<file path="src/rtl/fetch_stage_pkg.sv">
// Shared definitions for the fetch stage: FSM encodings, JAL opcode, PC step
// and the J-type immediate decoder.
package fetch_stage_pkg;

  typedef enum logic [1:0] {
    ST_BOOT = 2'd0,
    ST_RUN  = 2'd1
  } fetch_state_e;

  localparam logic [6:0] OPCODE_JAL = 7'b1101111;
  localparam int unsigned PC_STEP   = 4;

  // J-type immediate, sign-extended to 32 bits.
  function automatic logic signed [31:0] jal_imm(input logic [31:0] ins);
    return {{12{ins[31]}}, ins[19:12], ins[20], ins[30:21], 1'b0};
  endfunction

endpackage

</file>
<file path="src/rtl/fetch_queue.sv">
// Synchronous FIFO of fetched {pred, instr, pc} entries; head reads as zero when empty.
module fetch_queue #(
  parameter int WIDTH = 65,
  parameter int DEPTH = 4,
  parameter int CW    = $clog2(DEPTH) + 1
) (
  input  logic             clk_i,
  input  logic             rst_i,
  input  logic             push_i,
  input  logic [WIDTH-1:0] data_i,
  input  logic             pop_i,
  input  logic             flush_i,
  output logic [WIDTH-1:0] head_o,
  output logic             full_o,
  output logic             empty_o,
  output logic [CW-1:0]    count_o
);

  localparam int AW = $clog2(DEPTH);

  logic [WIDTH-1:0] mem_q [DEPTH];
  logic [AW-1:0]    wr_ptr_q, rd_ptr_q;
  logic [CW-1:0]    count_q, count_d;
  logic             push_ok_s, pop_ok_s;

  assign full_o    = (count_q == CW'(DEPTH));
  assign empty_o   = (count_q == {CW{1'b0}});
  assign push_ok_s = push_i && !full_o && !flush_i;
  assign pop_ok_s  = pop_i && !empty_o && !flush_i;
  assign count_o   = count_q;
  assign head_o    = empty_o ? {WIDTH{1'b0}} : mem_q[rd_ptr_q];

  always_comb begin
    count_d = count_q;
    case ({push_ok_s, pop_ok_s})
      2'b10:   count_d = count_q + CW'(1);
      2'b01:   count_d = count_q - CW'(1);
      default: count_d = count_q;
    endcase
  end

  always_ff @(posedge clk_i or posedge rst_i) begin
    if (rst_i) begin
      wr_ptr_q <= {AW{1'b0}};
      rd_ptr_q <= {AW{1'b0}};
      count_q  <= {CW{1'b0}};
    end else if (flush_i) begin
      wr_ptr_q <= {AW{1'b0}};
      rd_ptr_q <= {AW{1'b0}};
      count_q  <= {CW{1'b0}};
    end else begin
      if (push_ok_s) wr_ptr_q <= wr_ptr_q + AW'(1);
      if (pop_ok_s)  rd_ptr_q <= rd_ptr_q + AW'(1);
      count_q <= count_d;
    end
  end

  // Storage is data only; validity is tracked by the count, so no reset is needed.
  always_ff @(posedge clk_i) begin
    if (push_ok_s) mem_q[wr_ptr_q] <= data_i;
  end

endmodule

</file>
<file path="src/rtl/fetch_stage.sv">
// Instruction fetch: PC register, BOOT/RUN FSM, single-outstanding memory
// handshake and a fetch queue toward decode. Optional JAL predecode: FETCH_PREDECODE_EN.
module fetch_stage
  import fetch_stage_pkg::*;
#(
  parameter int              XLEN     = 32,
  parameter int              DEPTH    = 4,
  parameter logic [XLEN-1:0] RESET_PC = '0
) (
  input  logic                     fetch_clock_in,
  input  logic                     fetch_reset_in,
  input  logic                     fetch_redirect_en_in,
  input  logic [XLEN-1:0]          fetch_redirect_addr_in,
  output logic                     fetch_ins_mem_valid_out,
  output logic [XLEN-1:0]          fetch_ins_mem_addr_out,
  input  logic                     fetch_ins_mem_ready_in,
  input  logic [31:0]              fetch_ins_mem_data_in,
  output logic                     fetch_dec_valid_out,
  input  logic                     fetch_dec_ready_in,
  output logic [XLEN-1:0]          fetch_dec_pc_out,
  output logic [31:0]              fetch_dec_ins_out,
  output logic                     fetch_dec_pred_out,
  output logic [$clog2(DEPTH):0]   fetch_count_out
);

  localparam int CW = $clog2(DEPTH) + 1;
  localparam int W  = XLEN + 33;

  fetch_state_e     state_q;
  logic [XLEN-1:0]  pc_q, pc_d, next_pc_s;
  logic             pred_s, xfer_s, push_s, pop_s;
  logic             full_s, empty_s;
  logic [W-1:0]     head_s;
  logic [CW-1:0]    count_s;

  assign fetch_ins_mem_valid_out = (state_q == ST_RUN) && !full_s && !fetch_redirect_en_in;
  assign fetch_ins_mem_addr_out  = pc_q;
  assign xfer_s = fetch_ins_mem_valid_out && fetch_ins_mem_ready_in;
  assign push_s = xfer_s && !fetch_redirect_en_in;
  assign pop_s  = !empty_s && fetch_dec_ready_in && !fetch_redirect_en_in;

`ifdef FETCH_PREDECODE_EN
  always_comb begin
    pred_s = (fetch_ins_mem_data_in[6:0] == OPCODE_JAL);
    if (pred_s) begin
      next_pc_s = pc_q + XLEN'(jal_imm(fetch_ins_mem_data_in));
    end else begin
      next_pc_s = pc_q + XLEN'(PC_STEP);
    end
  end
  assign fetch_dec_pred_out = head_s[W-1];
`else
  assign pred_s             = 1'b0;
  assign next_pc_s          = pc_q + XLEN'(PC_STEP);
  assign fetch_dec_pred_out = 1'b0;
`endif

  // Redirect outranks any fetch progress in the same cycle.
  always_comb begin
    pc_d = pc_q;
    if (fetch_redirect_en_in) begin
      pc_d = {fetch_redirect_addr_in[XLEN-1:2], 2'b00};
    end else if (push_s) begin
      pc_d = next_pc_s;
    end else begin
      pc_d = pc_q;
    end
  end

  always_ff @(posedge fetch_clock_in or posedge fetch_reset_in) begin
    if (fetch_reset_in) begin
      state_q <= ST_BOOT;
      pc_q    <= RESET_PC;
    end else begin
      case (state_q)
        ST_BOOT: state_q <= ST_RUN;
        ST_RUN:  state_q <= ST_RUN;
        default: state_q <= ST_BOOT;
      endcase
      pc_q <= pc_d;
    end
  end

  fetch_queue #(
    .WIDTH (W),
    .DEPTH (DEPTH),
    .CW    (CW)
  ) u_queue (
    .clk_i   (fetch_clock_in),
    .rst_i   (fetch_reset_in),
    .push_i  (push_s),
    .data_i  ({pred_s, fetch_ins_mem_data_in, pc_q}),
    .pop_i   (pop_s),
    .flush_i (fetch_redirect_en_in),
    .head_o  (head_s),
    .full_o  (full_s),
    .empty_o (empty_s),
    .count_o (count_s)
  );

  assign fetch_dec_valid_out = !empty_s;
  assign fetch_dec_pc_out    = head_s[XLEN-1:0];
  assign fetch_dec_ins_out   = head_s[XLEN+31:XLEN];
  assign fetch_count_out     = count_s;

endmodule

</file>
<file path="config.mk">
export PLATFORM = ihp-sg13g2
export DESIGN_NAME = fetch_stage
export DESIGN_NICKNAME = d
export VERILOG_FILES = /design/src/rtl/fetch_stage_pkg.sv /design/src/rtl/fetch_queue.sv /design/src/rtl/fetch_stage.sv
export SDC_FILE = /design/constraint.sdc
export NUM_CORES = 1
export LEC_CHECK = 0
export BUFFER_PORTS_ARGS = -buffer_cell sg13g2_buf_2
export CAP_MARGIN = 20
export CORE_MARGIN = 30
export CORE_UTILIZATION = 45
export DETAILED_ROUTE_END_ITERATION = 8
export PLACE_DENSITY = 0.8
export SYNTH_ARGS = -nofsm -noshare
export SYNTH_HDL_FRONTEND = slang
export SYNTH_SLANG_ARGS = --single-unit
</file>
<file path="constraint.sdc">
create_clock -name fetch_clock_in -period 1.55 [get_ports fetch_clock_in]
set_clock_uncertainty 0.1 [all_clocks]
set_input_delay 0.3875 -clock fetch_clock_in [delete_from_list [all_inputs] [get_ports fetch_clock_in]]
set_output_delay 0.3875 -clock fetch_clock_in [all_outputs]
set_load 0.03 [all_outputs]
</file>
<file path="ihp-sg13g2_excerpts/config.mk">
# Some lines of ihp-sg13g2/config.mk
# The design's config.mk overrides what is set with ?=.
export DONT_USE_CELLS += \
sg13g2_lgcp_1 \
sg13g2_sighold \
sg13g2_slgcp_1 \
sg13g2_dfrbp_2
export IO_PLACER_V ?= Metal2
export IO_PLACER_H ?= Metal3
export MIN_ROUTING_LAYER    ?= Metal2
export MAX_ROUTING_LAYER    ?= Metal5
</file>
<file path="ihp-sg13g2_excerpts/tech.lef">
# Some lines of ihp-sg13g2/lef/sg13g2_tech.lef
LAYER Metal2
  TYPE ROUTING ;
  DIRECTION VERTICAL ;
  PITCH 0.48 ;
  WIDTH 0.20 ;
END Metal2
LAYER Metal3
  TYPE ROUTING ;
  DIRECTION HORIZONTAL ;
  PITCH 0.42 ;
  WIDTH 0.20 ;
END Metal3
LAYER Metal4
  TYPE ROUTING ;
  DIRECTION VERTICAL ;
  PITCH 0.48 ;
  WIDTH 0.20 ;
END Metal4
LAYER Metal5
  TYPE ROUTING ;
  DIRECTION HORIZONTAL ;
  PITCH 0.42 ;
  WIDTH 0.20 ;
END Metal5
# Some lines of ihp-sg13g2/lef/sg13g2_stdcell.lef
SITE CoreSite
  CLASS CORE ;
  SIZE 0.48 BY 3.78 ;
END CoreSite
</file>
<file path="ihp-sg13g2_excerpts/setRC.tcl">
# Some lines of ihp-sg13g2/setRC.tcl
# kohm/um and pF/um, for estimates until the routed wires are extracted.
set_layer_rc -layer Metal2 -resistance 2.53519E-03 -capacitance 1.69121E-04
set_layer_rc -layer Metal3 -resistance 1.54329E-03 -capacitance 1.82832E-04
set_layer_rc -layer Metal4 -resistance 6.31424E-04 -capacitance 1.66454E-04
set_layer_rc -layer Metal5 -resistance 6.84051E-04 -capacitance 8.57431E-05
set_wire_rc -signal -resistance 2.07259E-03 -capacitance 1.73072E-04
set_wire_rc -clock -resistance 2.48603E-03 -capacitance 1.44812E-04
</file>
<file path="ihp-sg13g2_excerpts/cells.lib">
/* Parts of the Liberty data used for synthesis and timing (excerpt, values as in the source). It
   holds, for a selection of cell families, the type with the most total area after synthesis of run
   1. It also covers part of the worst setup path after synthesis of run 1. Delay tables are given
   for some arcs of that path. Other cells, attributes and tables are omitted. */
/* ihp-sg13g2/lib/sg13g2_stdcell_typ_1p20V_25C.lib */
library (sg13g2_stdcell_typ_1p20V_25C) {
  delay_model : table_lookup;
  capacitive_load_unit (1,pf);
  leakage_power_unit : "1pW";
  time_unit : "1ns";
  voltage_unit : "1V";
  input_threshold_pct_fall : 50;
  input_threshold_pct_rise : 50;
  nom_temperature : 25;
  nom_voltage : 1.2;
  output_threshold_pct_fall : 50;
  output_threshold_pct_rise : 50;
  slew_lower_threshold_pct_fall : 20;
  slew_lower_threshold_pct_rise : 20;
  slew_upper_threshold_pct_fall : 80;
  slew_upper_threshold_pct_rise : 80;
  operating_conditions (sg13g2_stdcell_typ_1p20V_25C) {
    process : 1;
    temperature : 25;
    voltage : 1.2;
  }
  lu_table_template (TIMING_DELAY_7x7ds1) {
    variable_1 : input_net_transition;
    variable_2 : total_output_net_capacitance;
  }
  cell (sg13g2_and2_1) {
    area : 9.072;
    cell_leakage_power : 137.61;
    pin (X) {
      direction : "output";
      function : "(A*B)";
    }
    pin (A) {
      direction : "input";
      capacitance : 0.00254256;
    }
    pin (B) {
      direction : "input";
      capacitance : 0.00253612;
    }
  }
  cell (sg13g2_buf_8) {
    area : 23.5872;
    cell_leakage_power : 692.69;
    pin (X) {
      direction : "output";
      function : "A";
    }
    pin (A) {
      direction : "input";
      capacitance : 0.00856578;
    }
  }
  cell (sg13g2_dfrbpq_1) {
    area : 48.9888;
    cell_leakage_power : 510.516;
    pin (Q) {
      direction : "output";
      function : "IQ";
      timing () {
        related_pin : "CLK";
        timing_sense : non_unate;
        timing_type : rising_edge;
        cell_rise (TIMING_DELAY_7x7ds1) {
          index_1 ("0.0186, 0.0966, 0.174, 0.3294, 0.6408, 1.263, 2.5074");
          index_2 ("0.001, 0.0234, 0.039, 0.0648, 0.108, 0.18, 0.3");
          values ( \
            "0.156312, 0.221556, 0.264872, 0.336742, 0.456284, 0.655461, 0.98727", \
            "0.193883, 0.259702, 0.303134, 0.374646, 0.494267, 0.693571, 1.02603", \
            "0.219552, 0.28525, 0.328671, 0.400172, 0.519756, 0.718981, 1.05283", \
            "0.258003, 0.323679, 0.367198, 0.438686, 0.558207, 0.75734, 1.0894", \
            "0.313349, 0.378983, 0.422406, 0.494019, 0.613563, 0.812697, 1.14462", \
            "0.389671, 0.455303, 0.498808, 0.570266, 0.689911, 0.889149, 1.22102", \
            "0.492522, 0.55849, 0.601935, 0.673454, 0.793027, 0.992345, 1.32417" \
          );
        }
      }
    }
    pin (CLK) {
      direction : "input";
      capacitance : 0.00276968;
    }
    pin (D) {
      direction : "input";
      capacitance : 0.00141962;
    }
    pin (RESET_B) {
      direction : "input";
      capacitance : 0.00508666;
    }
    ff (IQ,IQN) {
      clear : "RESET_B'";
      clocked_on : "CLK";
      next_state : "D";
    }
  }
  cell (sg13g2_mux2_1) {
    area : 18.144;
    cell_leakage_power : 246.339;
    pin (X) {
      direction : "output";
      function : "(!S*A0)+(S*A1)";
    }
    pin (A0) {
      direction : "input";
      capacitance : 0.00278055;
    }
    pin (A1) {
      direction : "input";
      capacitance : 0.00288461;
    }
    pin (S) {
      direction : "input";
      capacitance : 0.00505031;
    }
  }
  cell (sg13g2_or3_1) {
    area : 12.7008;
    pin (X) {
      direction : "output";
      function : "(A+B+C)";
      timing () {
        related_pin : "A";
        timing_sense : positive_unate;
        timing_type : combinational;
        cell_rise (TIMING_DELAY_7x7ds1) {
          index_1 ("0.0186, 0.0966, 0.174, 0.3294, 0.6408, 1.263, 2.5074");
          index_2 ("0.001, 0.0234, 0.039, 0.0648, 0.108, 0.18, 0.3");
          values ( \
            "0.0645564, 0.132197, 0.175907, 0.247575, 0.367481, 0.566365, 0.897842", \
            "0.105442, 0.173477, 0.217147, 0.288899, 0.408647, 0.608101, 0.939378", \
            "0.133239, 0.202366, 0.245998, 0.317735, 0.437532, 0.636829, 0.968314", \
            "0.174046, 0.245745, 0.289029, 0.360503, 0.480099, 0.67908, 1.01067", \
            "0.231771, 0.310101, 0.353214, 0.424589, 0.543907, 0.742666, 1.07424", \
            "0.308918, 0.400592, 0.444142, 0.51498, 0.633435, 0.831727, 1.16281", \
            "0.411124, 0.523262, 0.569597, 0.641246, 0.760746, 0.959053, 1.28954" \
          );
        }
      }
    }
    pin (A) {
      direction : "input";
      capacitance : 0.00259423;
    }
    pin (B) {
      direction : "input";
      capacitance : 0.00252763;
    }
    pin (C) {
      direction : "input";
      capacitance : 0.00240308;
    }
  }
  cell (sg13g2_xor2_1) {
    area : 14.5152;
    cell_leakage_power : 184.817;
    pin (X) {
      direction : "output";
      function : "(A^B)";
    }
    pin (A) {
      direction : "input";
      capacitance : 0.00574527;
    }
    pin (B) {
      direction : "input";
      capacitance : 0.00513561;
    }
  }
}
</file>
* The excerpt's cells in the synthesized netlist of run 1 *
cells by type
  cell type         count  total area (µm²)
  dfrbpq_1          286    14010.8
  mux2_1            249    4517.9
  and2_1            70     635.0
  buf_8             16     377.4
  xor2_1            26     377.4
  or3_1             3      38.1
  other types (28)  309    4802.7
  all cells         959    24759.3

* Worst setup path after synthesis of run 1, arc by arc *
OpenSTA, ideal clock, no wires.

start of the path
  kind = reg-to-output
  clock arrival at the launching flip-flop = 0.0000 ns

arcs
  cell type  arc       edges         input transition (ns)  load capacitance (pF)  cell delay (ns)
  dfrbpq_1   CLK to Q  rise to rise  0.0000                 0.0323                 0.2371
  buf_1      A to X    rise to rise  0.1387                 0.0222                 0.1573
  or3_1      A to X    rise to rise  0.0998                 0.0023                 0.1105
  buf_1      A to X    rise to rise  0.0275                 0.0054                 0.0664
  buf_1      A to X    rise to rise  0.0326                 0.0245                 0.1244
  buf_1      A to X    rise to rise  0.1081                 0.0529                 0.2348
  and2_1     A to X    rise to rise  0.2229                 0.0300                 0.2190

end of the path
  data arrival time = 1.1495 ns
  data required time = 1.0625 ns
  path slack = -0.0870 ns

==> run summary, run 1 <==
# rows -> 61
Worst path slowest cell -> mux4_1
dpl cells -> 1420
Crit path buffers/inverters -> 3
Post-Route WL -> 48500 um
synthesis-to-finish area growth -> 27.2%
Netlist cell types -> 34
Leakage Power -> 1680 nW
DR vias -> 8559
crit end category -> primary output
total negative slack -> -5.80 ns
mapped cell area -> 24800 um2
Syn Area/Cell -> 25.8 um2
initial antenna violation count -> 0
Hold Path End -> fetch_ins_mem_addr_out[7]
first drt pass iteration count -> 4
RSZ-0062 raised after global routing -> true
MaxCap Viol Count -> 0
setup ws final -> -0.130 ns
Setup crit start kind -> register
gr usage total -> 7.19%
CTS tree -> done
Final nets -> 1552
clock tree buffer depth -> 3
Tot Pwr -> 20.8 mW
CTS clk-pin slew, worst paths -> 0.02 ns
Metal2 usage -> 18.2%
share of cells above drive strength 1 -> 22.0%
number of global-route vias before repair -> 9345
Worst Min Path Start -> fetch_redirect_addr_in[7]
GRT busiest layer -> Metal2
Ports -> 171
ANT nets after route -> 0
post-DR wirelength/cell -> 32.6 um
core footprint -> 54000 um2
crit path DAT -> 1.19 ns
area post-placement -> 28600 um2
Metal3 usage -> 11.2%
Fmax -> 0.595 GHz
Cells after Synth -> 959
FF-to-FF Start -> u_queue.count_o[0]
R2R depth -> 8
Pwr per Cell Area -> 661 nW/um2
worst-path cell chain -> buf_8 -> buf_16 -> mux4_1 -> and2_1 -> buf_2
status -> complete, but fails checks
GP Congestion -> 0.520
max-slew violations -> 0
CTS sink cnt -> 286
number of DRC markers in iteration 0 -> 372
hold depth -> 3
critical path data required time -> 1.06 ns
grt Metal4 use -> 0.0199%
# port buffers -> 163
drc violations -> 0
CP delay by family, top -> buffers and inverters
Worst path max stage delay -> 0.25 ns
Antenna Cells -> 0
r2r setup slk -> 0.13 ns
Root Driver -> buf_8
Overflow after GRT -> 0
register bit total from synthesis -> 286
Tap Cells -> 0
top_reg_cell synth -> dfrbpq_1
total CTS buffers -> 45
hold crit path type -> input port to register
Worst IR Drop VDD -> 13.5 mV
Starting Density -> 45.8%
synthesis warning total -> 1
DIE AREA -> 86800 um2
first-pass GRT wire length -> 71400 um
largest net degree at the start of global routing -> 9
Min Clock Period, post-route -> 1.68 ns
Tightest Pin Transition -> 0.305 ns
headroom to the max-slew limit -> 87.8%
sequential share of the synthesized area -> 56.6%
failing checks -> setup timing
# hold bufs at CTS -> 0
dpl hpwl -> 37100 um
kind of critical path -> register to primary output
later-pin clock latency in the skew report -> 0.31 ns
non-filler cells, final -> 1486
Final Setup Violations -> 61
design area -> 31500 um2
Vias/cell -> 5.76
Fin. Hold Viols -> 0
max-fanout violation count -> 0
Final Cycle Share -> 108%
H-tree depth -> 3
reg2reg end -> u_queue.mem_q[2][13]
die width -> 295 um
Die H -> 295 um
worst-path maximum fanout -> 8
final cells by class:
cell class / instances / area, um2
fillers: 2603 / 22500
flip-flops and latches: 286 / 14000
multi-input cells: 562 / 9340
repair buffers: 330 / 4220
clock buffers: 49 / 2030
tie cells: 254 / 1840
inverters: 4 / 21.8
clock inverters: 1 / 7.26
worst register-to-register path, stage by stage, from the launching register on:
cell and delay (ns):
dfrbpq_2 0.18, buf_2 0.10, nor2_2 0.05, a21oi_2 0.09, and2_1 0.16, nand3b_1 0.18
buf_4 0.17, buf_1 0.13, mux2_1 0.14
registers in the layout, summed over array words and instances (netlist names):
signal and count:
u_queue.wr_ptr_q 2, state_q 1, u_queue.rd_ptr_q 2, u_queue.mem_q 248, fetch_ins_mem_addr_out 30, u_queue.count_o 3
cells in the final DEF, fill, tap and decap left out, types with 5 or more instances in the layout:
cell	n
dfrbpq_1	280
mux2_1	249
tiehi	249
buf_2	153
buf_8	68
and2_1	67
buf_1	67
mux4_1	62
buf_16	47
buf_4	44
nand2_1	40
o21ai_1	29
xor2_1	26
nand4_1	18
nand3_1	18
nor2_1	13
dfrbpq_2	6
tielo	5
per-stage QoR:
stage,hold WS [ns],utilization [%],worst slack [ns]
2_1_floorplan,0.199,-,-0.0520
3_3_place_gp,0.208,53.0,-0.137
3_5_place_dp,0.209,53.0,-0.202
4_1_cts,0.113,57.6,-0.182
5_1_grt,0.0971,58.3,-0.230
6_report,0.141,58.3,-0.130
worst max-delay path by stage:
stage | endpoint | from | depth (start not counted) | slack [ns]
3_3_place_gp | u_queue.mem_q[1][35] | fetch_redirect_en_in | 8 | -0.14
6_report | fetch_dec_ins_out[18] | u_queue.rd_ptr_q[0] | 5 | -0.13
3_5_place_dp | u_queue.mem_q[1][39] | fetch_redirect_en_in | 8 | -0.20
2_1_floorplan | fetch_dec_ins_out[0] | u_queue.rd_ptr_q[0] | 4 | -0.05
4_1_cts | fetch_dec_ins_out[25] | u_queue.rd_ptr_q[0] | 5 | -0.18
5_1_grt | fetch_dec_ins_out[7] | u_queue.rd_ptr_q[0] | 6 | -0.23
layer usage:
metal	vias up	routed length [um]
Metal5	-	0
Metal4	0	484
Metal3	103	20700
Metal2	3947	27300
Metal1	4509	-
power by group:
part           internal (mW)  switching, mW
clock                   4.16           2.18
combinational           1.48           1.03
sequential              11.5          0.425
kinds of logic (layout without fill, tap and decap cells):
group	count (synthesis)	in the layout	share of synthesized area, %
compound gates	35	35	1.31
xor+xnor	30	30	1.76
buf+inv	109	384	5.69
flops	286	286	56.6
mux	312	312	27.9
other cells	2	254	0.0586
simple gates	185	185	6.73
cell usage after synthesis (14+ instances only):
library cell / n / area, um2
mux4_1: 62 / 2360
buf_2: 16 / 145
nand2_1: 40 / 290
buf_1: 44 / 319
and2_1: 70 / 635
nand3_1: 18 / 163
buf_4: 23 / 334
nor2_1: 14 / 102
dfrbpq_1: 286 / 14000
o21ai_1: 29 / 263
xor2_1: 26 / 377
buf_8: 16 / 377
mux2_1: 249 / 4520
nand4_1: 18 / 196
timing repair:
action                     4_1_cts  5_1_grt
resized for setup               65       44
setup endpoints to repair       78      126
setup buffers                    8       10
pin swaps                        8       11
No activity file was read; power rests on OpenSTA's default activity.
==> run 2, diff against run 1 <==
RECOVER_POWER = 25   (was unset)
SLEW_MARGIN = 20   (was unset)
==> run summary, run 2 (synthesis gave the netlist of run 1 again) <==
max-fanout violation count -> 0
Fmax -> 0.596 GHz
Final Cycle Share -> 108%
Worst path max stage delay -> 0.25 ns
Leakage Power -> 1680 nW
Vias/cell -> 5.76
total CTS buffers -> 45
H-tree depth -> 3
setup ws final -> -0.129 ns
Die H -> 295 um
synthesis-to-finish area growth -> 26.8%
Metal4 WL post-DR -> 540 um
FF-to-FF Start -> u_queue.count_o[0]
Tap Cells -> 0
number of global-route vias before repair -> 9345
Pwr per Cell Area -> 663 nW/um2
crit path DAT -> 1.19 ns
Metal3 usage -> 11.2%
share of cells above drive strength 1 -> 20.7%
max-slew violations -> 0
CTS sink cnt -> 286
largest net degree at the start of global routing -> 9
gr usage total -> 7.19%
r2r setup slk -> -0.05 ns
ANT nets after route -> 0
Tightest Pin Transition -> 0.306 ns
Starting Density -> 45.8%
Root Driver -> buf_8
Min Clock Period, post-route -> 1.68 ns
# rows -> 61
Top reg by flops -> u_queue.mem_q
Tot Pwr -> 20.8 mW
hold crit path type -> input port to register
Metal2 usage -> 18.2%
Antenna Cells -> 0
Worst path slowest cell -> mux4_1
failing checks -> setup timing
core footprint -> 54000 um2
status -> complete, but fails checks
initial antenna violation count -> 0
R2R depth -> 8
first-pass GRT wire length -> 71400 um
WL Metal2 -> 27200 um
number of DRC markers in iteration 0 -> 368
hold depth -> 3
WL Metal3 -> 20600 um
filler cell count -> 2620
DR vias -> 8564
CTS tree -> done
die width -> 295 um
MaxCap Viol Count -> 0
Final Setup Violations -> 129
Worst IR Drop VDD -> 13.5 mV
GP Congestion -> 0.520
dpl hpwl -> 37100 um
total negative slack -> -6.97 ns
commonest cells after routing, fill and taps aside -> dfrbpq_1, mux2_1, tiehi
Post-Route WL -> 48400 um
Final nets -> 1552
drc violations -> 0
reg2reg end -> u_queue.mem_q[0][56]
commonest non-fill, non-tap cell in the layout -> dfrbpq_1
Setup crit start kind -> register
Fin. Hold Viols -> 0
DIE AREA -> 86800 um2
RSZ-0062 raised after global routing -> true
headroom to the max-slew limit -> 87.8%
kind of critical path -> register to primary output
number of flip-flops in the largest register -> 248
fin util -> 58.1%
# port buffers -> 163
later-pin clock latency in the skew report -> 0.31 ns
grt Metal4 use -> 0.0199%
first drt pass iteration count -> 4
clock tree buffer depth -> 3
critical path data required time -> 1.06 ns
post-DR wirelength/cell -> 32.6 um
GRT busiest layer -> Metal2
Hold Path End -> fetch_ins_mem_addr_out[7]
CTS clk-pin slew, worst paths -> 0.02 ns
Overflow after GRT -> 0
worst-path maximum fanout -> 8
Ports -> 171
worst-path cell chain -> buf_8 -> buf_16 -> mux4_1 -> and2_1 -> buf_2
Worst Min Path Start -> fetch_redirect_addr_in[7]
crit end category -> primary output
## run 2: changes by cell type in the layout (fill, tap and decap cells not counted)
cell	before	now
a21oi_1	4	5
a21oi_2	1	0
buf_1	67	83
buf_2	153	144
buf_4	44	39
buf_8	68	66
nor2_1	13	14
nor2_2	1	0
nor3_1	3	4
nor3_2	1	0
## run 2: through the flow
step / cell area (um2) / setup WS (ns) / instances / hold WS (ns)
2_1_floorplan: 27000 / -0.0520 / 1211 / 0.199
3_3_place_gp: 28600 / -0.137 / 1420 / 0.208
3_5_place_dp: 28600 / -0.202 / 1420 / 0.209
4_1_cts: 31100 / -0.182 / 1478 / 0.113
5_1_grt: 31400 / -0.230 / 1486 / 0.0971
6_report: 31400 / -0.129 / 1486 / 0.143
## run 2: worst max path at each step
stage | start | end | slack, ns | cells past startpoint
finish | u_queue.rd_ptr_q[0] | fetch_dec_ins_out[18] | -0.13 | 5
floorplan | u_queue.rd_ptr_q[0] | fetch_dec_ins_out[0] | -0.05 | 4
global placement | fetch_redirect_en_in | u_queue.mem_q[1][35] | -0.14 | 8
global route | u_queue.rd_ptr_q[0] | fetch_dec_ins_out[7] | -0.23 | 6
CTS | u_queue.rd_ptr_q[0] | fetch_dec_ins_out[25] | -0.18 | 5
detailed placement | fetch_redirect_en_in | u_queue.mem_q[1][39] | -0.20 | 8
## run 2: report_power, final
part	internal, mW	total, mW	switching (mW)
Clock	4.16	6.34	2.18
Combinational	1.47	2.50	1.03
Sequential	11.5	12.0	0.424
Total	17.2	20.8	3.63
## run 2: worst max-delay path: cells and delay by family, from the launching register on
kind | cells | cell delay [ns]
buffers and inverters | 3 | 0.33
multiplexers | 1 | 0.25
AND/OR/NAND/NOR | 1 | 0.10
flip-flops | 1 | 0.20
## run 2: routing by layer
metal	vias up	share of wire (%)
Metal5	-	0.081
Metal4	3	1.1
Metal3	116	43
Metal2	3933	56
Metal1	4512	-
## run 2: what timing repair did
action / 4_1_cts / 5_1_grt
endpoints found under the setup margin: 78 / 126
resized for setup: 65 / 44
setup buffers: 8 / 10
pin swaps: 8 / 11
hold buffers: 0 / 0
## run 2: cell type report
type                            count  area (um2)  area share, %
Clock buffer                       49        2030           6.46
Clock inverter                      1        7.26         0.0231
Inverter                            4        21.8         0.0694
Multi-Input combinational cell    562        9330           29.7
Sequential cell                   286       14000           44.7
Tie cell                          254        1840           5.87
Timing Repair Buffer              330        4140           13.2
==> run 3, diff against run 2 <==
CTS_BUF_LIST = sg13g2_buf_4 sg13g2_buf_8   (was unset)
CTS_CLUSTER_DIAMETER = 100   (was unset)
==> run summary, run 3 (synthesis gave the netlist of run 1 again) <==
Sw Pwr -> 3.34 mW
ANT nets after route -> 0
clock tree buffer depth -> 3
Final Setup Violations -> 147
Final Cycle Share -> 108%
reg2reg end -> u_queue.mem_q[2][35]
crit path DAT -> 1.19 ns
Seq. cell area -> 14000 um2
largest net degree at the start of global routing -> 9
commonest non-fill, non-tap cell in the layout -> dfrbpq_1
internal power -> 15.3 mW
number of flip-flops in the largest register -> 248
DIE AREA -> 86800 um2
worst-path maximum fanout -> 8
# rows -> 61
most frequent cell on the critical path -> buf_8
CTS clk-pin slew, worst paths -> 0.03 ns
# hold bufs at CTS -> 0
number of global-route vias before repair -> 9339
filler cell count -> 2700
Setup crit start kind -> register
die width -> 295 um
Final nets -> 1552
worst-path cell chain -> buf_8 -> buf_8 -> mux4_1 -> and2_1 -> buf_2
max-slew violations -> 0
R2R depth -> 8
max-fanout violation count -> 0
Leakage Power -> 1700 nW
Pwr per Cell Area -> 610 nW/um2
CTS sink cnt -> 286
Tot Pwr -> 18.7 mW
H-tree depth -> 3
commonest cells after routing, fill and taps aside -> dfrbpq_1, mux2_1, tiehi
share of cells above drive strength 1 -> 20.5%
Worst path slowest cell -> mux4_1
gr usage total -> 7.16%
status -> complete, but fails checks
failing checks -> setup timing
MaxCap Viol Count -> 0
hold depth -> 3
critical path data required time -> 1.06 ns
Logic pwr share -> 13.5%
Top reg by flops -> u_queue.mem_q
hold crit path type -> input port to register
DR vias -> 8534
first-pass GRT wire length -> 71100 um
core footprint -> 54000 um2
number of DRC markers in iteration 0 -> 392
area post-placement -> 28600 um2
FF-to-FF Start -> u_queue.count_o[0]
Worst IR Drop VDD -> 13.3 mV
Die H -> 295 um
Hold Path End -> fetch_ins_mem_addr_out[30]
Tap Cells -> 0
total negative slack -> -5.93 ns
Overflow after GRT -> 0
Reg power frac -> 64.0%
Min Clock Period, post-route -> 1.67 ns
synthesis-to-finish area growth -> 23.6%
dpl hpwl -> 37100 um
RSZ-0062 raised after global routing -> true
Ports -> 171
total CTS buffers -> 45
later-pin clock latency in the skew report -> 0.29 ns
r2r setup slk -> -0.04 ns
switch share -> 17.9%
Fin. Hold Viols -> 0
initial antenna violation count -> 0
Vias/cell -> 5.74
Worst Min Path Start -> fetch_redirect_addr_in[30]
first drt pass iteration count -> 4
DP Worst Slack -> -0.202 ns
CTS tree -> done
post-DR wirelength/cell -> 32.6 um
kind of critical path -> register to primary output
Antenna Cells -> 0
design area -> 30600 um2
Worst path max stage delay -> 0.25 ns
Starting Density -> 45.8%
crit end category -> primary output
drc violations -> 0
Root Driver -> buf_8
setup ws final -> -0.124 ns
Multi-input gate area -> 9330 um2
headroom to the max-slew limit -> 87.9%
# port buffers -> 163
Tightest Pin Transition -> 0.303 ns
Post-Route WL -> 48500 um
Fmax -> 0.597 GHz
GP Congestion -> 0.520
clock share of power -> 22.6%
## run 3: routing by layer
layer / global-route usage (%) / wire [um] / up-vias
Metal2: 18.2 / 27300 / 3900
Metal1: - / - / 4514
Metal4: 0 / 514 / 0
Metal5: 0 / 0 / -
Metal3: 11.2 / 20700 / 120
## run 3: critical path: cells and delay by family (launching register included)
kind | cells | cell delay [ns]
buffers and inverters | 3 | 0.34
DFF | 1 | 0.20
muxes | 1 | 0.25
and+or+nand+nor | 1 | 0.10
## run 3: layout make-up
cell class	count	share of cell area [%]
clock buffer	49	3.78
clock inverter	1	0.0237
inverter	4	0.0711
multi-input combinational	562	30.5
sequential	286	45.8
tie	254	6.02
timing repair buffer	330	13.8
## run 3: repair_timing
item | in CTS | in global routing
pin swaps | 8 | 13
endpoints found under the setup margin | 75 | 119
resized for setup | 63 | 48
setup buffers | 9 | 9
## run 3: power groups by stage
| stage | clock network (mW) | logic [mW] | registers (mW) |
|---|---|---|---|
| after global routing | 4.50 | 2.71 | 12.0 |
| final | 4.21 | 2.52 | 11.9 |
| after CTS | 4.26 | 2.44 | 11.9 |
| after detailed placement | 0 | 2.34 | 12.0 |
| after floorplan | 0 | 1.74 | 11.9 |
| after global placement | 0 | 2.28 | 12.0 |
## run 3: worst max path at each step
stage / from / to / slack, ns / depth (start not counted)
floorplan: u_queue.rd_ptr_q[0] / fetch_dec_ins_out[0] / -0.05 / 4
global placement: fetch_redirect_en_in / u_queue.mem_q[1][35] / -0.14 / 8
detailed placement: fetch_redirect_en_in / u_queue.mem_q[1][39] / -0.20 / 8
CTS: u_queue.rd_ptr_q[0] / fetch_dec_pc_out[3] / -0.16 / 5
global route: u_queue.rd_ptr_q[0] / fetch_dec_ins_out[7] / -0.21 / 6
finish: u_queue.rd_ptr_q[0] / fetch_dec_pc_out[3] / -0.12 / 5
## run 3: stage by stage
stage          hold slack, ns  utilization [%]  instances
6_report                0.161             56.7       1486
5_1_grt                 0.116             56.7       1486
4_1_cts                 0.131             55.9       1479
3_5_place_dp            0.209             53.0       1420
3_3_place_gp            0.208             53.0       1420
2_1_floorplan           0.199                -       1211
